===== src/rtl/tx_frame_arbiter.sv =====
// tx_frame_arbiter: round-robin packet arbiter in front of sendController.
// Each granted source packet is framed as header {seq,id}, payload bytes
// and an XOR trailer, and handed to sendController one byte at a time.
module tx_frame_arbiter #(
    parameter int NREQ      = 4,
    parameter int MAXLEN    = 64,
    parameter int TXTIMEOUT = 255
) (
    input  logic              clk,
    input  logic              n_reset,
    input  logic [NREQ-1:0]   src_valid,
    input  logic [8*NREQ-1:0] src_data,
    input  logic [NREQ-1:0]   src_last,
    output logic [NREQ-1:0]   src_ready,
    output logic [NREQ-1:0]   grant,
    input  logic              is_transmitting,
    output logic              transmit,
    output logic [7:0]        tx_byte,
    output logic              busy,
    output logic              overrun,
    output logic              tx_err
);
    localparam int LENW = $clog2(MAXLEN + 1);
    localparam logic [LENW-1:0] LEN_MAX = LENW'(MAXLEN);
    localparam logic [7:0]      TO_LAST = 8'(TXTIMEOUT - 1);

    typedef enum logic [1:0] {ST_IDLE, ST_HDR, ST_PAY, ST_TRL} state_t;
    // TX_WAIT means no byte is queued for sendController.
    typedef enum logic [1:0] {TX_WAIT, TX_ARM, TX_BUSY, TX_DONE} tx_state_t;

    state_t          state_q, state_d;
    tx_state_t       tx_state_q, tx_state_d;
    logic [3:0]      id_q, id_d;
    logic [3:0]      rr_ptr_q, rr_ptr_d;
    logic [3:0]      seq_q, seq_d;
    logic [7:0]      acc_q, acc_d;
    logic [LENW-1:0] len_q, len_d;
    logic            last_q, last_d;
    logic [7:0]      to_cnt_q, to_cnt_d;
    logic [NREQ-1:0] grant_q, grant_d;
    logic            busy_q, busy_d;
    logic            transmit_q, transmit_d;
    logic [7:0]      tx_byte_q, tx_byte_d;
    logic [NREQ-1:0] src_ready_q, src_ready_d;
    logic            overrun_q, overrun_d;
    logic            tx_err_q, tx_err_d;

    // Sources widened to the 16-source maximum so a 4-bit id indexes them directly.
    logic [15:0]  valid_ext;
    logic [15:0]  last_ext;
    logic [127:0] data_ext;
    logic [7:0]   cur_data;
    logic         arb_found;
    logic [3:0]   arb_winner;
    logic [4:0]   arb_idx;
    logic         byte_done;

    assign valid_ext = 16'(src_valid);
    assign last_ext  = 16'(src_last);
    assign data_ext  = 128'(src_data);
    assign cur_data  = data_ext[{id_q, 3'b000} +: 8];

    // Round-robin search: first valid source at or after rr_ptr, wrapping at NREQ.
    always_comb begin
        arb_found  = 1'b0;
        arb_winner = '0;
        arb_idx    = '0;
        for (int k = 0; k < NREQ; k++) begin
            arb_idx = 5'(rr_ptr_q) + 5'(k);
            if (arb_idx >= 5'(NREQ)) begin
                arb_idx = arb_idx - 5'(NREQ);
            end
            if (!arb_found && valid_ext[arb_idx[3:0]]) begin
                arb_found  = 1'b1;
                arb_winner = arb_idx[3:0];
            end
        end
    end

    // Next-state logic: byte send handshake first, then the frame sequencer that consumes byte_done.
    always_comb begin
        state_d     = state_q;
        tx_state_d  = tx_state_q;
        id_d        = id_q;
        rr_ptr_d    = rr_ptr_q;
        seq_d       = seq_q;
        acc_d       = acc_q;
        len_d       = len_q;
        last_d      = last_q;
        to_cnt_d    = to_cnt_q;
        grant_d     = grant_q;
        busy_d      = busy_q;
        tx_byte_d   = tx_byte_q;
        tx_err_d    = tx_err_q;
        transmit_d  = 1'b0;
        src_ready_d = '0;
        overrun_d   = 1'b0;
        byte_done   = 1'b0;

        unique case (tx_state_q)
            TX_ARM: begin
                // A busy sendController holds off the pulse.
                if (!is_transmitting) begin
                    transmit_d = 1'b1;
                    to_cnt_d   = '0;
                    tx_state_d = TX_BUSY;
                end
            end
            TX_BUSY: begin
                if (is_transmitting) begin
                    tx_state_d = TX_DONE;
                end else if (to_cnt_q == TO_LAST) begin
                    // No response: flag it and move on as if the byte went out.
                    tx_err_d   = 1'b1;
                    byte_done  = 1'b1;
                    tx_state_d = TX_WAIT;
                end else begin
                    to_cnt_d = to_cnt_q + 8'd1;
                end
            end
            TX_DONE: begin
                if (!is_transmitting) begin
                    byte_done  = 1'b1;
                    tx_state_d = TX_WAIT;
                end
            end
            default: ;
        endcase

        unique case (state_q)
            ST_IDLE: begin
                if (arb_found) begin
                    id_d   = arb_winner;
                    busy_d = 1'b1;
                    for (int i = 0; i < NREQ; i++) begin
                        grant_d[i] = (arb_winner == 4'(i));
                    end
                    tx_byte_d  = {seq_q, arb_winner};
                    acc_d      = {seq_q, arb_winner};
                    tx_state_d = TX_ARM;
                    state_d    = ST_HDR;
                end
            end
            ST_HDR: begin
                if (byte_done) begin
                    state_d = ST_PAY;
                end
            end
            ST_PAY: begin
                if (tx_state_q == TX_WAIT) begin
                    if (valid_ext[id_q]) begin
                        for (int i = 0; i < NREQ; i++) begin
                            src_ready_d[i] = (id_q == 4'(i));
                        end
                        tx_byte_d  = cur_data;
                        acc_d      = acc_q ^ cur_data;
                        len_d      = len_q + 1'b1;
                        last_d     = last_ext[id_q];
                        tx_state_d = TX_ARM;
                    end
                end else if (byte_done) begin
                    if (last_q || (len_q == LEN_MAX)) begin
                        // Closing without last can only mean the length cap was hit.
                        overrun_d  = !last_q;
                        tx_byte_d  = acc_q;
                        tx_state_d = TX_ARM;
                        state_d    = ST_TRL;
                    end
                end
            end
            ST_TRL: begin
                if (byte_done) begin
                    seq_d    = seq_q + 4'd1;
                    rr_ptr_d = (id_q == 4'(NREQ - 1)) ? 4'd0 : id_q + 4'd1;
                    grant_d  = '0;
                    busy_d   = 1'b0;
                    len_d    = '0;
                    state_d  = ST_IDLE;
                end
            end
            default: ;
        endcase
    end

    // State and registered outputs; reset abandons any frame in flight.
    always_ff @(posedge clk or negedge n_reset) begin
        if (!n_reset) begin
            state_q     <= ST_IDLE;
            tx_state_q  <= TX_WAIT;
            id_q        <= '0;
            rr_ptr_q    <= '0;
            seq_q       <= '0;
            acc_q       <= '0;
            len_q       <= '0;
            last_q      <= 1'b0;
            to_cnt_q    <= '0;
            grant_q     <= '0;
            busy_q      <= 1'b0;
            transmit_q  <= 1'b0;
            tx_byte_q   <= '0;
            src_ready_q <= '0;
            overrun_q   <= 1'b0;
            tx_err_q    <= 1'b0;
        end else begin
            state_q     <= state_d;
            tx_state_q  <= tx_state_d;
            id_q        <= id_d;
            rr_ptr_q    <= rr_ptr_d;
            seq_q       <= seq_d;
            acc_q       <= acc_d;
            len_q       <= len_d;
            last_q      <= last_d;
            to_cnt_q    <= to_cnt_d;
            grant_q     <= grant_d;
            busy_q      <= busy_d;
            transmit_q  <= transmit_d;
            tx_byte_q   <= tx_byte_d;
            src_ready_q <= src_ready_d;
            overrun_q   <= overrun_d;
            tx_err_q    <= tx_err_d;
        end
    end

    assign grant     = grant_q;
    assign busy      = busy_q;
    assign transmit  = transmit_q;
    assign tx_byte   = tx_byte_q;
    assign src_ready = src_ready_q;
    assign overrun   = overrun_q;
    assign tx_err    = tx_err_q;

endmodule

===== config.mk =====
export PLATFORM = ihp-sg13g2
export DESIGN_NAME = tx_frame_arbiter
export DESIGN_NICKNAME = d
export VERILOG_FILES = /design/src/rtl/tx_frame_arbiter.sv
export SDC_FILE = /design/constraint.sdc
export NUM_CORES = 1
export LEC_CHECK = 0
export ABC_AREA = 1
export BUFFER_PORTS_ARGS = -buffer_cell sg13g2_buf_2
export CAP_MARGIN = 15
export CELL_PAD_IN_SITES_DETAIL_PLACEMENT = 1
export CELL_PAD_IN_SITES_GLOBAL_PLACEMENT = 1
export CORE_AREA = 20 20 140 172
export CTS_CLUSTER_DIAMETER = 60
export CTS_CLUSTER_SIZE = 7
export DETAILED_ROUTE_END_ITERATION = 8
export DIE_AREA = 0 0 160 192
export GPL_ROUTABILITY_DRIVEN = 0
export PLACE_DENSITY_LB_ADDON = 0.1
export SYNTH_ARGS = -nofsm -noshare
export SYNTH_HDL_FRONTEND = slang
export SYNTH_SLANG_ARGS = --single-unit

===== constraint.sdc =====
create_clock -name clk -period 1.8 [get_ports clk]
set_input_delay 0.09 -clock clk [delete_from_list [all_inputs] [get_ports clk]]
set_output_delay 0.09 -clock clk [all_outputs]
set_load 0.02 [all_outputs]

===== ihp-sg13g2_excerpts/config.mk =====
# Excerpt of ihp-sg13g2/config.mk
# A value set with ?= is a default, which the design's own settings replace.
export DONT_USE_CELLS += \
sg13g2_lgcp_1 \
sg13g2_sighold \
sg13g2_slgcp_1 \
sg13g2_dfrbp_2
export IO_PLACER_V ?= Metal2
export IO_PLACER_H ?= Metal3
export MIN_ROUTING_LAYER    ?= Metal2
export MAX_ROUTING_LAYER    ?= Metal5

===== ihp-sg13g2_excerpts/tech.lef =====
# Excerpt of ihp-sg13g2/lef/sg13g2_tech.lef
LAYER Metal1
  TYPE ROUTING ;
  DIRECTION HORIZONTAL ;
  PITCH 0.42 ;
  WIDTH 0.16 ;
END Metal1
LAYER Metal2
  TYPE ROUTING ;
  DIRECTION VERTICAL ;
  PITCH 0.48 ;
  WIDTH 0.20 ;
END Metal2
LAYER Metal3
  TYPE ROUTING ;
  DIRECTION HORIZONTAL ;
  PITCH 0.42 ;
  WIDTH 0.20 ;
END Metal3
LAYER Metal4
  TYPE ROUTING ;
  DIRECTION VERTICAL ;
  PITCH 0.48 ;
  WIDTH 0.20 ;
END Metal4
LAYER Metal5
  TYPE ROUTING ;
  DIRECTION HORIZONTAL ;
  PITCH 0.42 ;
  WIDTH 0.20 ;
END Metal5
# Excerpt of ihp-sg13g2/lef/sg13g2_stdcell.lef
SITE CoreSite
  CLASS CORE ;
  SIZE 0.48 BY 3.78 ;
END CoreSite

===== ihp-sg13g2_excerpts/setRC.tcl =====
# Excerpt of ihp-sg13g2/setRC.tcl
# kohm/um and pF/um, for estimates until the routed wires are extracted.
set_layer_rc -layer Metal2 -resistance 2.53519E-03 -capacitance 1.69121E-04
set_layer_rc -layer Metal3 -resistance 1.54329E-03 -capacitance 1.82832E-04
set_layer_rc -layer Metal4 -resistance 6.31424E-04 -capacitance 1.66454E-04
set_layer_rc -layer Metal5 -resistance 6.84051E-04 -capacitance 8.57431E-05
set_wire_rc -signal -resistance 2.07259E-03 -capacitance 1.73072E-04
set_wire_rc -clock -resistance 2.48603E-03 -capacitance 1.44812E-04

===== ihp-sg13g2_excerpts/cells.lib =====
/* An excerpt, not the whole library; the values are those that the flow read. Cells: for some kinds
   of gate, the type with the most total area after synthesis (run 1). It also covers part of the
   worst setup path after layout (run 1). Some of that path's arcs have their delay table, in full.
   Of an arc's conditions, only those that set its delay on the path are kept. Everything else is
   left out. */
/* ihp-sg13g2/lib/sg13g2_stdcell_typ_1p20V_25C.lib */
library (sg13g2_stdcell_typ_1p20V_25C) {
  delay_model : table_lookup;
  capacitive_load_unit (1,pf);
  leakage_power_unit : "1pW";
  time_unit : "1ns";
  voltage_unit : "1V";
  nom_temperature : 25;
  nom_voltage : 1.2;
  operating_conditions (sg13g2_stdcell_typ_1p20V_25C) {
    process : 1;
    temperature : 25;
    voltage : 1.2;
  }
  lu_table_template (TIMING_DELAY_7x7ds1) {
    variable_1 : input_net_transition;
    variable_2 : total_output_net_capacitance;
  }
  cell (sg13g2_buf_1) {
    area : 7.2576;
    pin (X) {
      direction : "output";
      function : "A";
      timing () {
        related_pin : "A";
        timing_sense : positive_unate;
        timing_type : combinational;
        cell_rise (TIMING_DELAY_7x7ds1) {
          index_1 ("0.0186, 0.0966, 0.174, 0.3294, 0.6408, 1.263, 2.5074");
          index_2 ("0.001, 0.0234, 0.039, 0.0648, 0.108, 0.18, 0.3");
          values ( \
            "0.0497009, 0.115315, 0.158891, 0.230819, 0.350969, 0.551218, 0.884669", \
            "0.0829743, 0.149228, 0.192875, 0.26469, 0.385024, 0.585176, 0.91895", \
            "0.103788, 0.170779, 0.214343, 0.286279, 0.406452, 0.606907, 0.940268", \
            "0.132908, 0.202704, 0.246186, 0.317797, 0.437829, 0.63809, 0.971759", \
            "0.172056, 0.249008, 0.292117, 0.363637, 0.483223, 0.683356, 1.01661", \
            "0.224761, 0.315172, 0.358203, 0.429152, 0.5489, 0.747993, 1.08054", \
            "0.295565, 0.406667, 0.45348, 0.525325, 0.64542, 0.845755, 1.1786" \
          );
        }
      }
    }
    pin (A) {
      direction : "input";
      capacitance : 0.00226339;
      rise_capacitance : 0.00229273;
      fall_capacitance : 0.00223405;
    }
  }
  cell (sg13g2_dfrbpq_1) {
    area : 48.9888;
    cell_leakage_power : 510.516;
    pin (Q) {
      direction : "output";
      function : "IQ";
    }
    pin (CLK) {
      direction : "input";
      capacitance : 0.00276968;
      rise_capacitance : 0.00296935;
      fall_capacitance : 0.00253673;
    }
    pin (D) {
      direction : "input";
      capacitance : 0.00141962;
      rise_capacitance : 0.00140953;
      fall_capacitance : 0.00142972;
    }
    pin (RESET_B) {
      direction : "input";
      capacitance : 0.00508666;
      rise_capacitance : 0.00509659;
      fall_capacitance : 0.00507838;
    }
    ff (IQ,IQN) {
      clear : "RESET_B'";
      clocked_on : "CLK";
      next_state : "D";
    }
  }
  cell (sg13g2_nand2_1) {
    area : 7.2576;
    cell_leakage_power : 81.2456;
    pin (Y) {
      direction : "output";
      function : "!(A*B)";
    }
    pin (A) {
      direction : "input";
      capacitance : 0.00288593;
      rise_capacitance : 0.00292764;
      fall_capacitance : 0.00284422;
    }
    pin (B) {
      direction : "input";
      capacitance : 0.00297812;
      rise_capacitance : 0.00309603;
      fall_capacitance : 0.0028602;
    }
  }
  cell (sg13g2_nand2_2) {
    area : 10.8864;
    pin (Y) {
      direction : "output";
      function : "!(A*B)";
      timing () {
        related_pin : "A";
        timing_sense : negative_unate;
        timing_type : combinational;
        cell_rise (TIMING_DELAY_7x7ds1) {
          index_1 ("0.0186, 0.0966, 0.174, 0.3294, 0.6408, 1.263, 2.5074");
          index_2 ("0.001, 0.0468, 0.078, 0.1296, 0.216, 0.36, 0.6");
          values ( \
            "0.0204448, 0.0866931, 0.130066, 0.201709, 0.321519, 0.521535, 0.854174", \
            "0.0389719, 0.129352, 0.17423, 0.246253, 0.366263, 0.566894, 0.898911", \
            "0.0479238, 0.162963, 0.213153, 0.287989, 0.408361, 0.608127, 0.94122", \
            "0.0586559, 0.215349, 0.278572, 0.365618, 0.493871, 0.696396, 1.0294", \
            "0.0700427, 0.290943, 0.376267, 0.490198, 0.644725, 0.866484, 1.20814", \
            "0.0791267, 0.387389, 0.510154, 0.665455, 0.870482, 1.14542, 1.53377", \
            "0.0791996, 0.503868, 0.678895, 0.90381, 1.19155, 1.56492, 2.05927" \
          );
        }
      }
    }
    pin (A) {
      direction : "input";
      capacitance : 0.00559162;
      rise_capacitance : 0.00568422;
      fall_capacitance : 0.00549903;
    }
    pin (B) {
      direction : "input";
      capacitance : 0.00571313;
      rise_capacitance : 0.00595231;
      fall_capacitance : 0.00547395;
    }
  }
  cell (sg13g2_nor2_1) {
    area : 7.2576;
    cell_leakage_power : 82.9235;
    pin (Y) {
      direction : "output";
      function : "!(A+B)";
    }
    pin (A) {
      direction : "input";
      capacitance : 0.00304068;
      rise_capacitance : 0.00301218;
      fall_capacitance : 0.00306918;
    }
    pin (B) {
      direction : "input";
      capacitance : 0.00291906;
      rise_capacitance : 0.00299277;
      fall_capacitance : 0.00284534;
    }
  }
  cell (sg13g2_o21ai_1) {
    area : 9.072;
    pin (Y) {
      direction : "output";
      function : "!((A1+A2)*B1)";
      timing () {
        related_pin : "B1";
        timing_sense : negative_unate;
        timing_type : combinational;
        when : "(!A1 * A2)";
        cell_rise (TIMING_DELAY_7x7ds1) {
          index_1 ("0.0186, 0.0966, 0.174, 0.3294, 0.6408, 1.263, 2.5074");
          index_2 ("0.001, 0.0234, 0.039, 0.0648, 0.108, 0.18, 0.3");
          values ( \
            "0.0262113, 0.103863, 0.156151, 0.242507, 0.386914, 0.627693, 1.0289", \
            "0.049992, 0.147256, 0.200681, 0.287231, 0.43188, 0.672791, 1.0747", \
            "0.0625123, 0.18345, 0.241251, 0.329751, 0.474512, 0.715363, 1.11694", \
            "0.0802571, 0.241576, 0.311932, 0.411152, 0.56194, 0.803997, 1.20556", \
            "0.103777, 0.328262, 0.421662, 0.547293, 0.722422, 0.979961, 1.38616", \
            "0.13537, 0.446501, 0.576663, 0.744918, 0.972709, 1.28196, 1.72688", \
            "0.176977, 0.604649, 0.788552, 1.02673, 1.33513, 1.7471, 2.29607" \
          );
        }
      }
    }
    pin (A1) {
      direction : "input";
      capacitance : 0.00337155;
      rise_capacitance : 0.00346418;
      fall_capacitance : 0.00327892;
    }
    pin (A2) {
      direction : "input";
      capacitance : 0.0033406;
      rise_capacitance : 0.00352754;
      fall_capacitance : 0.00315366;
    }
    pin (B1) {
      direction : "input";
      capacitance : 0.00320963;
      rise_capacitance : 0.00329962;
      fall_capacitance : 0.00311964;
    }
  }
}

; ---- Yosys cells after proc, flatten, opt, wreduce, memory -nomap -nowiden
; Index checks and enable logic that the tools add are counted.
; W data, S select, Z words.
[word_totals]
regBits = 60
in_bits = 43
out_inout_bits = 20
wordCells = 171
[op_classes]
n_addsub = 11
order_cmp = 9
eq_ne = 28
shifts = 1
mux = 78
bitwise = 2
reduce_logical = 26
[ops]
columns = cell, n
row1 = $shiftx A128 B8 Y8, 1
row2 = $mux W8, 10
row3 = $mux W4, 14
row4 = $pmux W8 S2, 3
row5 = $mux W2, 15
row6 = $lt A4 B5 Y1 const B, 5
row7 = $bmux W1 S4, 6
row8 = $ne A2 B2 Y1 const B, 11
row9 = $mux W7, 3
row10 = $mux W1, 20
row11 = $eq A4 B2 Y1 const B, 4
row12 = $sub A4 B3 Y4 const B, 4
row13 = $ge A5 B3 Y1 const B, 3
row14 = $pmux W7 S2, 1
row15 = $reduce_and A4 Y1, 3
row16 = $add A4 B2 Y5 const B, 2
row17 = $ne A3 B3 Y1 const B, 3
row18 = $reduce_and A3 Y1, 3
row19 = $add A4 B1 Y4 const B, 2
row20 = $add A8 B1 Y8 const B, 1
row21 = $eq A2 B2 Y1 const B, 4
row22 = $eq A4 B1 Y1 const B, 2
row23 = $eq A8 B8 Y1 const B, 1
row24 = $logic_not A4 Y1, 2
row25 = other kinds (20), 32

; ---- Logic depth before layout (Yosys ltp)
; Gate-level depths: netlist (run 1).
[depth]
depth_word = 17
mapped_depth = 14
mapped_depth_nobuf = 13

; ---- Worst setup path before layout (run 1)
; Ideal clock, no wire load.
[synth_path]
path_kind = reg-to-reg
startpoint = register rr_ptr_q[0]
endpoint = register tx_byte_q[4] (netlist: tx_byte[4])
setup_ns = 0.130
arrival_ns = 1.129
required_ns = 1.670
path_slack_ns = 0.541
path_stages_with_launch = 11
path_buffers = 2
synth_period_minus_slack_ns = 1.259
cell_sequence = dfrbpq_1 -> buf_16 -> xor2_1 -> nand2_2 -> nor2b_2 -> nor2_2 -> nand4_1 -> nand2_2 -> buf_8 -> nand2_1 -> o21ai_1
[synth_between]
elab_chain_cells = 16
word_cells_on_any_way = 35
classes_between = add/sub (7) / order compare (4) / eq/ne (1) / mux (16) / reduce/logical (7)
[synth_lines]
columns = element, line_no
row1 = start: declaration, 34  ; logic [3:0] rr_ptr_q, rr_ptr_d;
row2 = start signal: assignment, 208  ; rr_ptr_q <= rr_ptr_d;
row3 = branches (longest 13 deep; another with $add A4 B1 Y5), n/a
row4 = $mux W1 (*), 73  ; if (!arb_found && valid_ext[arb_idx[3:0]]) begin
row5 = $ne A2 B2 Y1 (no source line) (*), n/a
row6 = $reduce_and A5 Y1 (no source line) (*), n/a
row7 = end signal: assignment, 217  ; tx_byte_q <= tx_byte_d;
row8 = end: declaration, 43  ; logic [7:0] tx_byte_q, tx_byte_d;
; Mark *: on every way between the ends. The select of a mux whose other input is x is not followed.
; A chain may end at the register's enable or synchronous reset.

; ---- Final worst setup path (run 1)
; Ends and elaborated chain as after synthesis.

; ---- Cells and area after synthesis (run 1), for the excerpt's cell types
[synth_cells_by_type]
columns = cell_type, n, total_area_um2
row1 = dfrbpq_1, 58, 2841.4
row2 = nand2_1, 100, 725.8
row3 = nor2_1, 45, 326.6
row4 = o21ai_1, 31, 281.2
row5 = nand2_2, 7, 76.2
row6 = buf_1, 5, 36.3
row7 = types not in the excerpt (22), 176, 1666.6
row8 = total, 422, 5954.1

; ---- Cell delays on the worst setup path of the routed design (run 1)
; With extracted wires. A load is pins plus wire; the timer also models wire resistance, so a delay can differ from the table's value at that load.
[layout_path_start]
path_kind = reg-to-reg
launch_clock_arrival_ns = 0.2988
[layout_arcs]
columns = cell_type, pins, edges, wire_delay_in_ns, in_slew_ns, fanout, load_cap_pF, cell_delay_ns, t_out_ns
row1 = dfrbpq_1, CLK -> Q, rise -> rise, 0.0000, 0.0265, 6, 0.0320, 0.2492, 0.5481
row2 = buf_1, A -> X, rise -> rise, 0.0004, 0.1353, 5, 0.0272, 0.1706, 0.7190
row3 = inv_4, A -> Y, rise -> fall, 0.0002, 0.1174, 6, 0.0272, 0.0600, 0.7792
row4 = nand2_1, A -> Y, fall -> rise, 0.0004, 0.0423, 2, 0.0071, 0.0483, 0.8280
row5 = nand3_1, A -> Y, rise -> fall, 0.0000, 0.0420, 2, 0.0087, 0.0993, 0.9274
row6 = nand2_1, A -> Y, fall -> rise, 0.0001, 0.1034, 1, 0.0038, 0.0557, 0.9832
row7 = nor2b_1, A -> Y, rise -> fall, 0.0000, 0.0421, 2, 0.0128, 0.0594, 1.0426
row8 = nor2_2, A -> Y, fall -> rise, 0.0002, 0.0523, 4, 0.0153, 0.0940, 1.1368
row9 = nand4_1, A -> Y, rise -> fall, 0.0002, 0.0805, 2, 0.0133, 0.1789, 1.3158
row10 = nand2_2, A -> Y, fall -> rise, 0.0003, 0.1814, 7, 0.0375, 0.1411, 1.4572
row11 = buf_1, A -> X, rise -> rise, 0.0008, 0.1200, 8, 0.0354, 0.1890, 1.6470
row12 = nand2_1, A -> Y, rise -> fall, 0.0004, 0.1499, 1, 0.0036, 0.0768, 1.7243
row13 = o21ai_1, B1 -> Y, fall -> rise, 0.0000, 0.0550, 1, 0.0034, 0.0466, 1.7709
[layout_capture]
arrival_ns = 1.7709
required_ns = 1.9568
path_slack_ns = 0.1859

==> impl_metrics.yaml, run 1 <==
sta:
  setup_viol: 0
  grt_setup_unrepaired: "no"
  finalSetupTns_ps: 0
  maxSlewHeadroom: 0.886
  final.period_utilization: 0.897
  worstMarginPinSlew_ps: 286
  maxSlewViolCount: 0
  period_needed_ps: 1610
  hold_viol_final: 0
  fin_skew_ps: 11.9
  max_freq_ghz: 0.620
  drv_fanout: 1
critical_path:
  path_delay_family: "simple AND/OR/NAND/NOR gates"
  worstSetupPathType: "reg2reg"
  cp.arrival_ps: 1770
  critPathLaunchType: "flop"
  cpMostUsedCell: "nand2_1"
  cpPeakStageDelay_ps: 250
  cp_max_fo: 8
  path_buf_inv: 3
  cp_cell_sequence: "buf_1 -> inv_4 -> nand2_1 -> nand3_1 -> nand2_1 -> nor2b_1 -> nor2_2 -> nand4_1 -> nand2_2 -> buf_1 -> nand2_1 -> o21ai_1"
  cp-end-kind: "flop"
  cp_slowest_cell: "dfrbpq_1"
  critPathRequiredTime_ps: 1960
run:
  cap_violations: 0
clocking:
  clkTransAtPathRegs_ps: 30
  cts_hold_buf: 0
  tritoncts: "built"
  clock-root-buffer: "buf_8"
  htreeDepth: 4
  numCtsBuffers: 17
  clock_latency_ps: 300
  clockBufferDepth: 2
  clkSinkCount: 58
logic_synthesis:
  yosysWarningCount: 1
  yosysMostFrequentCell: "nand2_1"
  synth_nets: 465
  ys_ff_latch: 58
  synthTopCellsByArea: "dfrbpq_1, nand2_1, nor2_1"
  yosys.area.top_type_share: 0.477
  ys.flop_type: "dfrbpq_1"
  synth_common_cells: "nand2_1, dfrbpq_1, inv_1, nor2_1, o21ai_1"
  synthCells: 422
  synthDistinctLibCells: 28
  syn_area_mm2: 0.00595
  syn_avg_cell_area_um2: 14.1
  yosysSeqAreaShare: 0.477
  synth_top_cell_by_area: "dfrbpq_1"
grt:
  first_global_vias: 3351
  overflow: 0
  grt_max_degree: 17
  antenna_found_initial: 0
  grt_usage: 0.0670
  grt_pass1_wl_um: 22800
pwr:
  power.net_switching_uw: 1990
  pwr-share-seq: 0.408
  vdd_drop_max_mv: 13.4
  netSwitchingFraction: 0.313
  p_total_uw: 6360
  power.density_mw_per_mm2: 857
  power_frac_comb: 0.301
  pwr-share-clk: 0.291
  cell_internal_pwr_uw: 4370
  power_leakage_uw: 0.627
floorplan:
  taps: 0
  die_x_um: 160
  coreArea_mm2: 0.0176
  pin_count: 63
  rows: 39
  start_util: 0.338
  die_y_um: 192
  die_area_mm2: 0.0307
run_status:
  outcome: "finished with violations"
  violations: "fanout limit"
drt:
  viasPerCell: 5.80
  first_pass_iters: 4
  drt_wl_total_um: 14700
  post_drt_wl_per_cell_um: 27.5
  drc: 0
  via_count: 3095
  drt_iter0_drc: 128
  ant_nets: 0
placed_design:
  dp_hpwl_um: 11700
  portBuffers: 62
  placed_area_mm2: 0.00662
  dp.cells: 508
layout:
  drive_gt1_frac: 0.176
  regArea_mm2: 0.00284
  nets: 573
  synthToLayoutAreaGrowth_pct: 24.6
  multi_input_area_mm2: 0.00271
  stdcell_area_mm2: 0.00742
  fin_cells: 534
  final_util: 0.421
  nFillCells: 1303
  antenna_cells: 0
hold_path:
  hp-class: "in2async"
## cell usage in the layout (no fill, tap or decap)
master	netlist	layout
a21o_1	1	1
a21oi_1	28	28
a21oi_2	2	2
a221oi_1	2	2
a22oi_1	21	21
and2_1	1	1
and3_1	2	2
buf_1	5	36
buf_16	1	16
buf_2	1	62
buf_8	2	1
dfrbpq_1	58	58
inv_1	45	51
inv_2	1	1
inv_4	1	1
nand2_1	100	100
nand2_2	7	7
nand2b_1	6	6
nand3_1	23	23
nand4_1	6	6
nor2_1	45	45
nor2_2	2	2
nor2b_1	8	8
nor2b_2	2	2
nor3_1	7	7
o21ai_1	31	31
xnor2_1	10	10
xor2_1	4	4
## cell type report
| type | count | share of cell area |
|---|---|---|
| clock buffers | 17 | 0.101 |
| inverters | 47 | 0.0354 |
| flip-flops and latches | 58 | 0.383 |
| multi-input cells | 308 | 0.365 |
| clock inverters | 6 | 0.00440 |
| repair buffers | 98 | 0.111 |
## stage by stage
step | hold slack (ps) | setup slack, ps
6_report | 35.3 | 186
5_1_grt | 22.4 | 17.6
4_1_cts | 18.7 | 156
3_5_place_dp | 247 | 174
3_3_place_gp | 243 | 277
2_1_floorplan | 183 | 541
## worst paths after layout
path	from	endpoint	slack, ps	depth (start not counted)
worst max-delay path	rr_ptr_q[0]	tx_byte[4]	190	12
worst min-delay path	n_reset	grant[0]	40	1
worst max register to register	rr_ptr_q[0]	tx_byte[4]	190	12
worst min register to register	last_q	overrun	250	1
max in group asynchronous	n_reset	tx_byte[3]	1240	3
min in group clk	is_transmitting	tx_state_q[0]	40	3
## per-layer routing
metal   vias up  track usage  wire (µm)
Metal1     1653            -          -
Metal2     1395        0.178       8350
Metal3       47       0.0998       6060
Metal4        0            0        252
Metal5        -            0          0
## logic make-up (layout without fill, tap and decap cells)
group	Yosys count	count (layout)	share of synthesized area
buf+inv	56	168	0.0673
simple gates	209	209	0.281
flops	58	58	0.477
compound gates	85	85	0.140
xor+xnor	14	14	0.0341
## registers in the layout, summed over array words and instances (netlist names)
register / count
acc_q: 8
busy: 1
grant: 4
id_q: 2
last_q: 1
len_q: 7
overrun: 1
rr_ptr_q: 4
seq_q: 4
src_ready: 4
state_q: 2
to_cnt_q: 8
transmit: 1
tx_byte: 8
tx_err: 1
tx_state_q: 2
## power groups by stage
stage / Combinational (µW) / Clock (µW) / Sequential [µW]
after floorplan: 1330 / 0 / 2600
after global placement: 1890 / 0 / 2610
after detailed placement: 1920 / 0 / 2620
after CTS: 1940 / 1880 / 2600
after global routing: 2180 / 1940 / 2640
final: 1920 / 1850 / 2600
## what timing repair did
| action | in CTS | in global routing |
|---|---|---|
| resized for setup | 0 | 0 |
| setup buffers | 0 | 3 |
| endpoints found under the setup margin | 0 | 4 |
| hold endpoints to repair | 0 | 0 |
Power figures use the tool's default switching activity.
==> inputs of run 2 (changes only) <==
--- a/config.mk
+++ b/config.mk
@@ -5,16 +5,15 @@
 export SDC_FILE = /design/constraint.sdc
 export NUM_CORES = 1
 export LEC_CHECK = 0
-export ABC_AREA = 1
 export BUFFER_PORTS_ARGS = -buffer_cell sg13g2_buf_2
 export CAP_MARGIN = 15
 export CELL_PAD_IN_SITES_DETAIL_PLACEMENT = 1
 export CELL_PAD_IN_SITES_GLOBAL_PLACEMENT = 1
-export CORE_AREA = 20 20 140 172
+export CORE_AREA = 20 20 142 176
 export CTS_CLUSTER_DIAMETER = 60
 export CTS_CLUSTER_SIZE = 7
 export DETAILED_ROUTE_END_ITERATION = 8
-export DIE_AREA = 0 0 160 192
+export DIE_AREA = 0 0 162 196
 export GPL_ROUTABILITY_DRIVEN = 0
 export PLACE_DENSITY_LB_ADDON = 0.1
 export SYNTH_ARGS = -nofsm -noshare
==> run 2 against run 1 <==
Against the previous run:
- the flow still finishes with violations (fanout limit)
- non-clock buffer count is 6 higher
- first-iteration DRC count is 22% higher
- wire length is 2.4% lower
- core utilization is 0.27 points lower
- global-route usage is 0.36 points lower
- critical endpoint is now to_cnt_q[4]
==> impl_metrics.yaml, run 2 <==
drt:
  post_drt_wl_per_cell_um: 29.9
  first_pass_iters: 4
  wl_metal4_um: 116
  drt_iter0_drc: 156
  wl_metal2_um: 8290
  viasPerCell: 6.36
  drt_wl_total_um: 14300
  drc: 0
  via_count: 3040
  metal3_length_um: 5900
  maxUsedRoutingLayer: "Metal4"
  ant_nets: 0
sta:
  grt_setup_unrepaired: "no"
  drv_fanout: 1
  maxSlewHeadroom: 0.806
  period_needed_ps: 1600
  finalSetupTns_ps: 0
  fin_skew_ps: 3.60
  maxSlewViolCount: 0
  whs_ps: 64.6
  worstMarginPinSlew_ps: 487
  setup_viol: 0
  final.period_utilization: 0.887
  max_freq_ghz: 0.626
  hold_viol_final: 0
logic_synthesis:
  syn_area_mm2: 0.00621
  synth_common_cells: "dfrbpq_1, nor2_1, o21ai_1"
  synth_top_cell_by_area: "dfrbpq_1"
  ys_ff_latch: 58
  syn_avg_cell_area_um2: 16.6
  yosysMostFrequentCell: "dfrbpq_1"
  synthTopCellsByArea: "dfrbpq_1, mux4_1, mux2_1"
  yosys.area.top_type_share: 0.457
  synthCells: 374
  synth_nets: 417
  yosysSeqAreaShare: 0.457
  ys.flop_type: "dfrbpq_1"
  yosysWarningCount: 1
  synthDistinctLibCells: 32
layout:
  final_common_cell: "buf_2"
  antenna_cells: 0
  synthToLayoutAreaGrowth_pct: 23.7
  nets: 517
  final_cell_mix: "buf_2, dfrbpq_1, buf_1, nor2_1, o21ai_1"
  drive_gt1_frac: 0.180
critical_path:
  r2r_start: "to_cnt_q[3]"
  cp.arrival_ps: 1750
  critPathRequiredTime_ps: 1950
  cp_slowest_cell: "o21ai_1"
  worstSetupPathType: "reg2reg"
  cp-end-kind: "flop"
  rrSetupSlack_ps: 200
  cpPeakStageDelay_ps: 270
  critPathLaunchType: "flop"
  cp_cell_sequence: "nand4_1 -> nor4_2 -> nor3_1 -> o21ai_1 -> buf_1 -> or3_2 -> a21oi_1"
  cp_max_fo: 6
  crit_start: "to_cnt_q[3]"
clocking:
  clock-root-buffer: "buf_8"
  tritoncts: "built"
  htreeDepth: 4
  ctsResizeCount: 0
  clockBufferDepth: 2
  clkSinkCount: 58
  numCtsBuffers: 17
  clock_latency_ps: 290
  clkTransAtPathRegs_ps: 30
floorplan:
  taps: 0
  die_x_um: 162
  die_area_mm2: 0.0318
  rows: 40
  pin_count: 63
  die_y_um: 196
  coreArea_mm2: 0.0184
  start_util: 0.338
grt:
  grt_usage: 0.0633
  antenna_found_initial: 0
  grt_max_degree: 17
  first_global_vias: 3201
  grt_pass1_wl_um: 22200
  overflow: 0
run_status:
  outcome: "finished with violations"
  violations: "fanout limit"
pwr:
  vdd_drop_max_mv: 7.74
  power_leakage_uw: 0.673
  power.density_mw_per_mm2: 481
placed_design:
  portBuffers: 62
  dp_hpwl_um: 11500
hold_path:
  worstHoldStart: "is_transmitting"
  hp-class: "in2reg"
run:
  cap_violations: 0
[run 2: cell types whose count changed in the layout (fill, tap and decap cells not counted), moves of 5 or more]
cell and delta:
a22oi_1 -14, nand2_2 -7, nor2_1 -12, inv_1 -23, a221oi_1 +8, a21o_1 +13
and2_1 +9, nand3b_1 +5, or2_1 +5, nand3_1 -8, nand2_1 -72, mux4_1 +10
mux2_1 +16
[run 2: final timing paths]
kind | end | cells after the start
hold reg to reg | overrun | 1
setup / recovery | to_cnt_q[4] | 7
setup reg to reg | to_cnt_q[4] | 7
hold / removal | tx_state_q[0] | 3
min in group asynchronous | rr_ptr_q[0] | 2
max in group asynchronous | busy | 4
[run 2: logic make-up (layout without fill, tap and decap cells)]
logic type	Yosys count	in the layout	share of synthesized area
compound gates	92	92	0.154
xor+xnor	10	10	0.0234
buf+inv	45	149	0.0499
flops	58	58	0.457
mux	26	26	0.108
simple gates	143	143	0.207
[run 2: timing repair]
item / 4_1_cts / 5_1_grt
hold buffers: 1 / 0
endpoints found under the hold margin: 3 / 0
setup buffers: 0 / 0
[run 2: metal layers]
metal / vias to the layer above / GRT usage
Metal2: 1414 / 0.168
Metal1: 1598 / -
Metal5: - / 0
Metal4: 0 / 0
Metal3: 28 / 0.0934
[run 2: layout make-up]
class	count	area, µm²
Timing Repair Buffer	104	882
Fill cell	1267	10700
Clock buffer	17	749
Sequential cell	58	2840
Clock inverter	6	32.7
Inverter	22	120
Multi-Input combinational cell	271	3060
[run 2: critical path: cells and delay by family, from the launching register on]
family | cells | cell delay, ps
compound gates | 2 | 320
buf+inv | 1 | 190
flops | 1 | 220
simple gates | 4 | 720
[run 2: report_power, final]
part	switching, µW	internal (µW)
registers	3.63	1720
clock network	502	1340
logic	67.3	69.0
[run 2: through the flow]
| stage | util | total power [µW] | worst slack [ps] | instance area (µm²) | instances |
|---|---|---|---|---|---|
| after CTS | 0.419 | 3730 | 182 | 7690 | 478 |
| after global placement | 0.375 | 1870 | 202 | 6890 | 454 |
| after floorplan | - | 1800 | 427 | 6210 | 374 |
| after global routing | 0.419 | 3790 | 26.1 | 7690 | 478 |
| final | 0.419 | 3700 | 203 | 7690 | 478 |
| after detailed placement | 0.375 | 1870 | 196 | 6890 | 454 |
==> inputs of run 3 (changes only) <==
--- a/config.mk
+++ b/config.mk
@@ -9,11 +9,11 @@
 export CAP_MARGIN = 15
 export CELL_PAD_IN_SITES_DETAIL_PLACEMENT = 1
 export CELL_PAD_IN_SITES_GLOBAL_PLACEMENT = 1
-export CORE_AREA = 20 20 142 176
+export CORE_AREA = 20 20 127 156
 export CTS_CLUSTER_DIAMETER = 60
 export CTS_CLUSTER_SIZE = 7
 export DETAILED_ROUTE_END_ITERATION = 8
-export DIE_AREA = 0 0 162 196
+export DIE_AREA = 0 0 147 176
 export GPL_ROUTABILITY_DRIVEN = 0
 export PLACE_DENSITY_LB_ADDON = 0.1
 export SYNTH_ARGS = -nofsm -noshare
==> run 3 against run 2 <==
Against the previous run:
- the run still ends with fanout limit unresolved
- clock-buffer cell count unchanged
- sequential share of layout area increased by 1.8 points
- wire length increased by 2.8%
- via count increased by 2.4%
- largest cell class unchanged
==> impl_metrics.yaml, run 3 (synthesis gave the netlist of run 2 again) <==
run_status:
  outcome: "finished with violations"
  violations: "fanout limit"
sta:
  finalSetupTns_ps: 0
  setup_viol: 0
  hold_viol_final: 0
  period_needed_ps: 1650
  worstMarginPinSlew_ps: 445
  max_freq_ghz: 0.606
  whs_ps: 15.5
  drv_fanout: 1
  maxSlewHeadroom: 0.822
  final.period_utilization: 0.917
  fin_skew_ps: 4.51
  maxSlewViolCount: 0
  grt_setup_unrepaired: "no"
drt:
  drt_iter0_drc: 146
  viasPerCell: 6.50
  post_drt_wl_per_cell_um: 30.7
  via_count: 3113
  ant_nets: 0
  drc: 0
  drt_wl_total_um: 14700
  first_pass_iters: 4
layout:
  synthToLayoutAreaGrowth_pct: 18.1
  final_util: 0.520
  antenna_cells: 0
  stdcell_area_mm2: 0.00734
  nets: 518
  drive_gt1_frac: 0.180
  fin_cells: 479
  final_cell_mix: "buf_2, dfrbpq_1, buf_1, nor2_1, o21ai_1"
  final_common_cell: "buf_2"
run:
  cap_violations: 0
placed_design:
  placed_area_mm2: 0.00687
  dp.cells: 452
  dp_hpwl_um: 11500
  portBuffers: 62
floorplan:
  start_util: 0.441
  pin_count: 63
  taps: 0
  coreArea_mm2: 0.0141
  die_x_um: 147
  die_y_um: 176
  rows: 35
  die_area_mm2: 0.0259
clocking:
  htreeDepth: 4
  clkTransAtPathRegs_ps: 30
  clockBufferDepth: 2
  tritoncts: "built"
  clock-root-buffer: "buf_4"
  clock_latency_ps: 330
  numCtsBuffers: 17
  clkSinkCount: 58
pwr:
  power_leakage_uw: 0.418
  vdd_drop_max_mv: 3.45
  power.density_mw_per_mm2: 399
critical_path:
  critPathLaunchType: "flop"
  r2r_cells: 6
  worstSetupPathType: "reg2reg"
  cp-end-kind: "flop"
  cp_max_fo: 8
  critPathRequiredTime_ps: 2010
  cp.arrival_ps: 1860
grt:
  grt_max_degree: 17
  grt_usage: 0.0799
  antenna_found_initial: 0
  first_global_vias: 3322
  grt_pass1_wl_um: 22800
  overflow: 0
hold_path:
  hp-class: "in2reg"
  hold_depth: 3
run 3: cell count changes in the layout (fill, tap and decap cells not counted), sizes merged:
| cell | before | now |
|---|---|---|
| buf | 120 | 121 |
run 3: per-stage QoR:
stage	power [µW]	setup WS (ps)
after floorplan	1800	427
after global placement	1870	114
after detailed placement	1870	65.1
after CTS	2950	50.3
after global routing	3020	8.75
final	2930	149
run 3: critical path, stage by stage, from the launching register on:
cell	delay (ps)
dfrbpq_1	220
nand4_1	320
nor4_2	260
nor3_1	160
a221oi_1	180
buf_2	200
mux2_1	190
run 3: worst paths after layout:
check	slack, ps	startpoint	to
hold reg to reg	250	last_q	overrun
max in group asynchronous	880	n_reset	to_cnt_q[0]
min in group asynchronous	360	n_reset	rr_ptr_q[0]
setup / recovery	150	to_cnt_q[3]	tx_byte[2]
setup reg to reg	150	to_cnt_q[3]	tx_byte[2]
hold / removal	20	is_transmitting	tx_state_q[0]
run 3: power by group:
group	internal (µW)	switching [µW]
Sequential	1710	4.33
Clock	679	393
Combinational	69.1	68.6
Total	2460	466
run 3: per-layer routing:
layer   GRT usage  wire (µm)  vias up
Metal5          0          0        -
Metal4    0.00250        411        0
Metal3      0.117       6140       64
Metal1          -          -     1594
Metal2      0.211       8150     1455
run 3: repair_timing:
action / 4_1_cts / 5_1_grt
endpoints found under the hold margin: 5 / 0
hold buffers: 1 / 0
gates resized for setup: 0 / 0
setup buffers: 0 / 3
setup endpoints to repair: 0 / 3
run 3: cell type report:
class | instances | area (µm²)
clock buffers | 17 | 392
clock inverters | 6 | 32.7
fillers | 963 | 6760
inverters | 22 | 120
multi-input cells | 271 | 3060
flip-flops and latches | 58 | 2840
repair buffers | 105 | 889
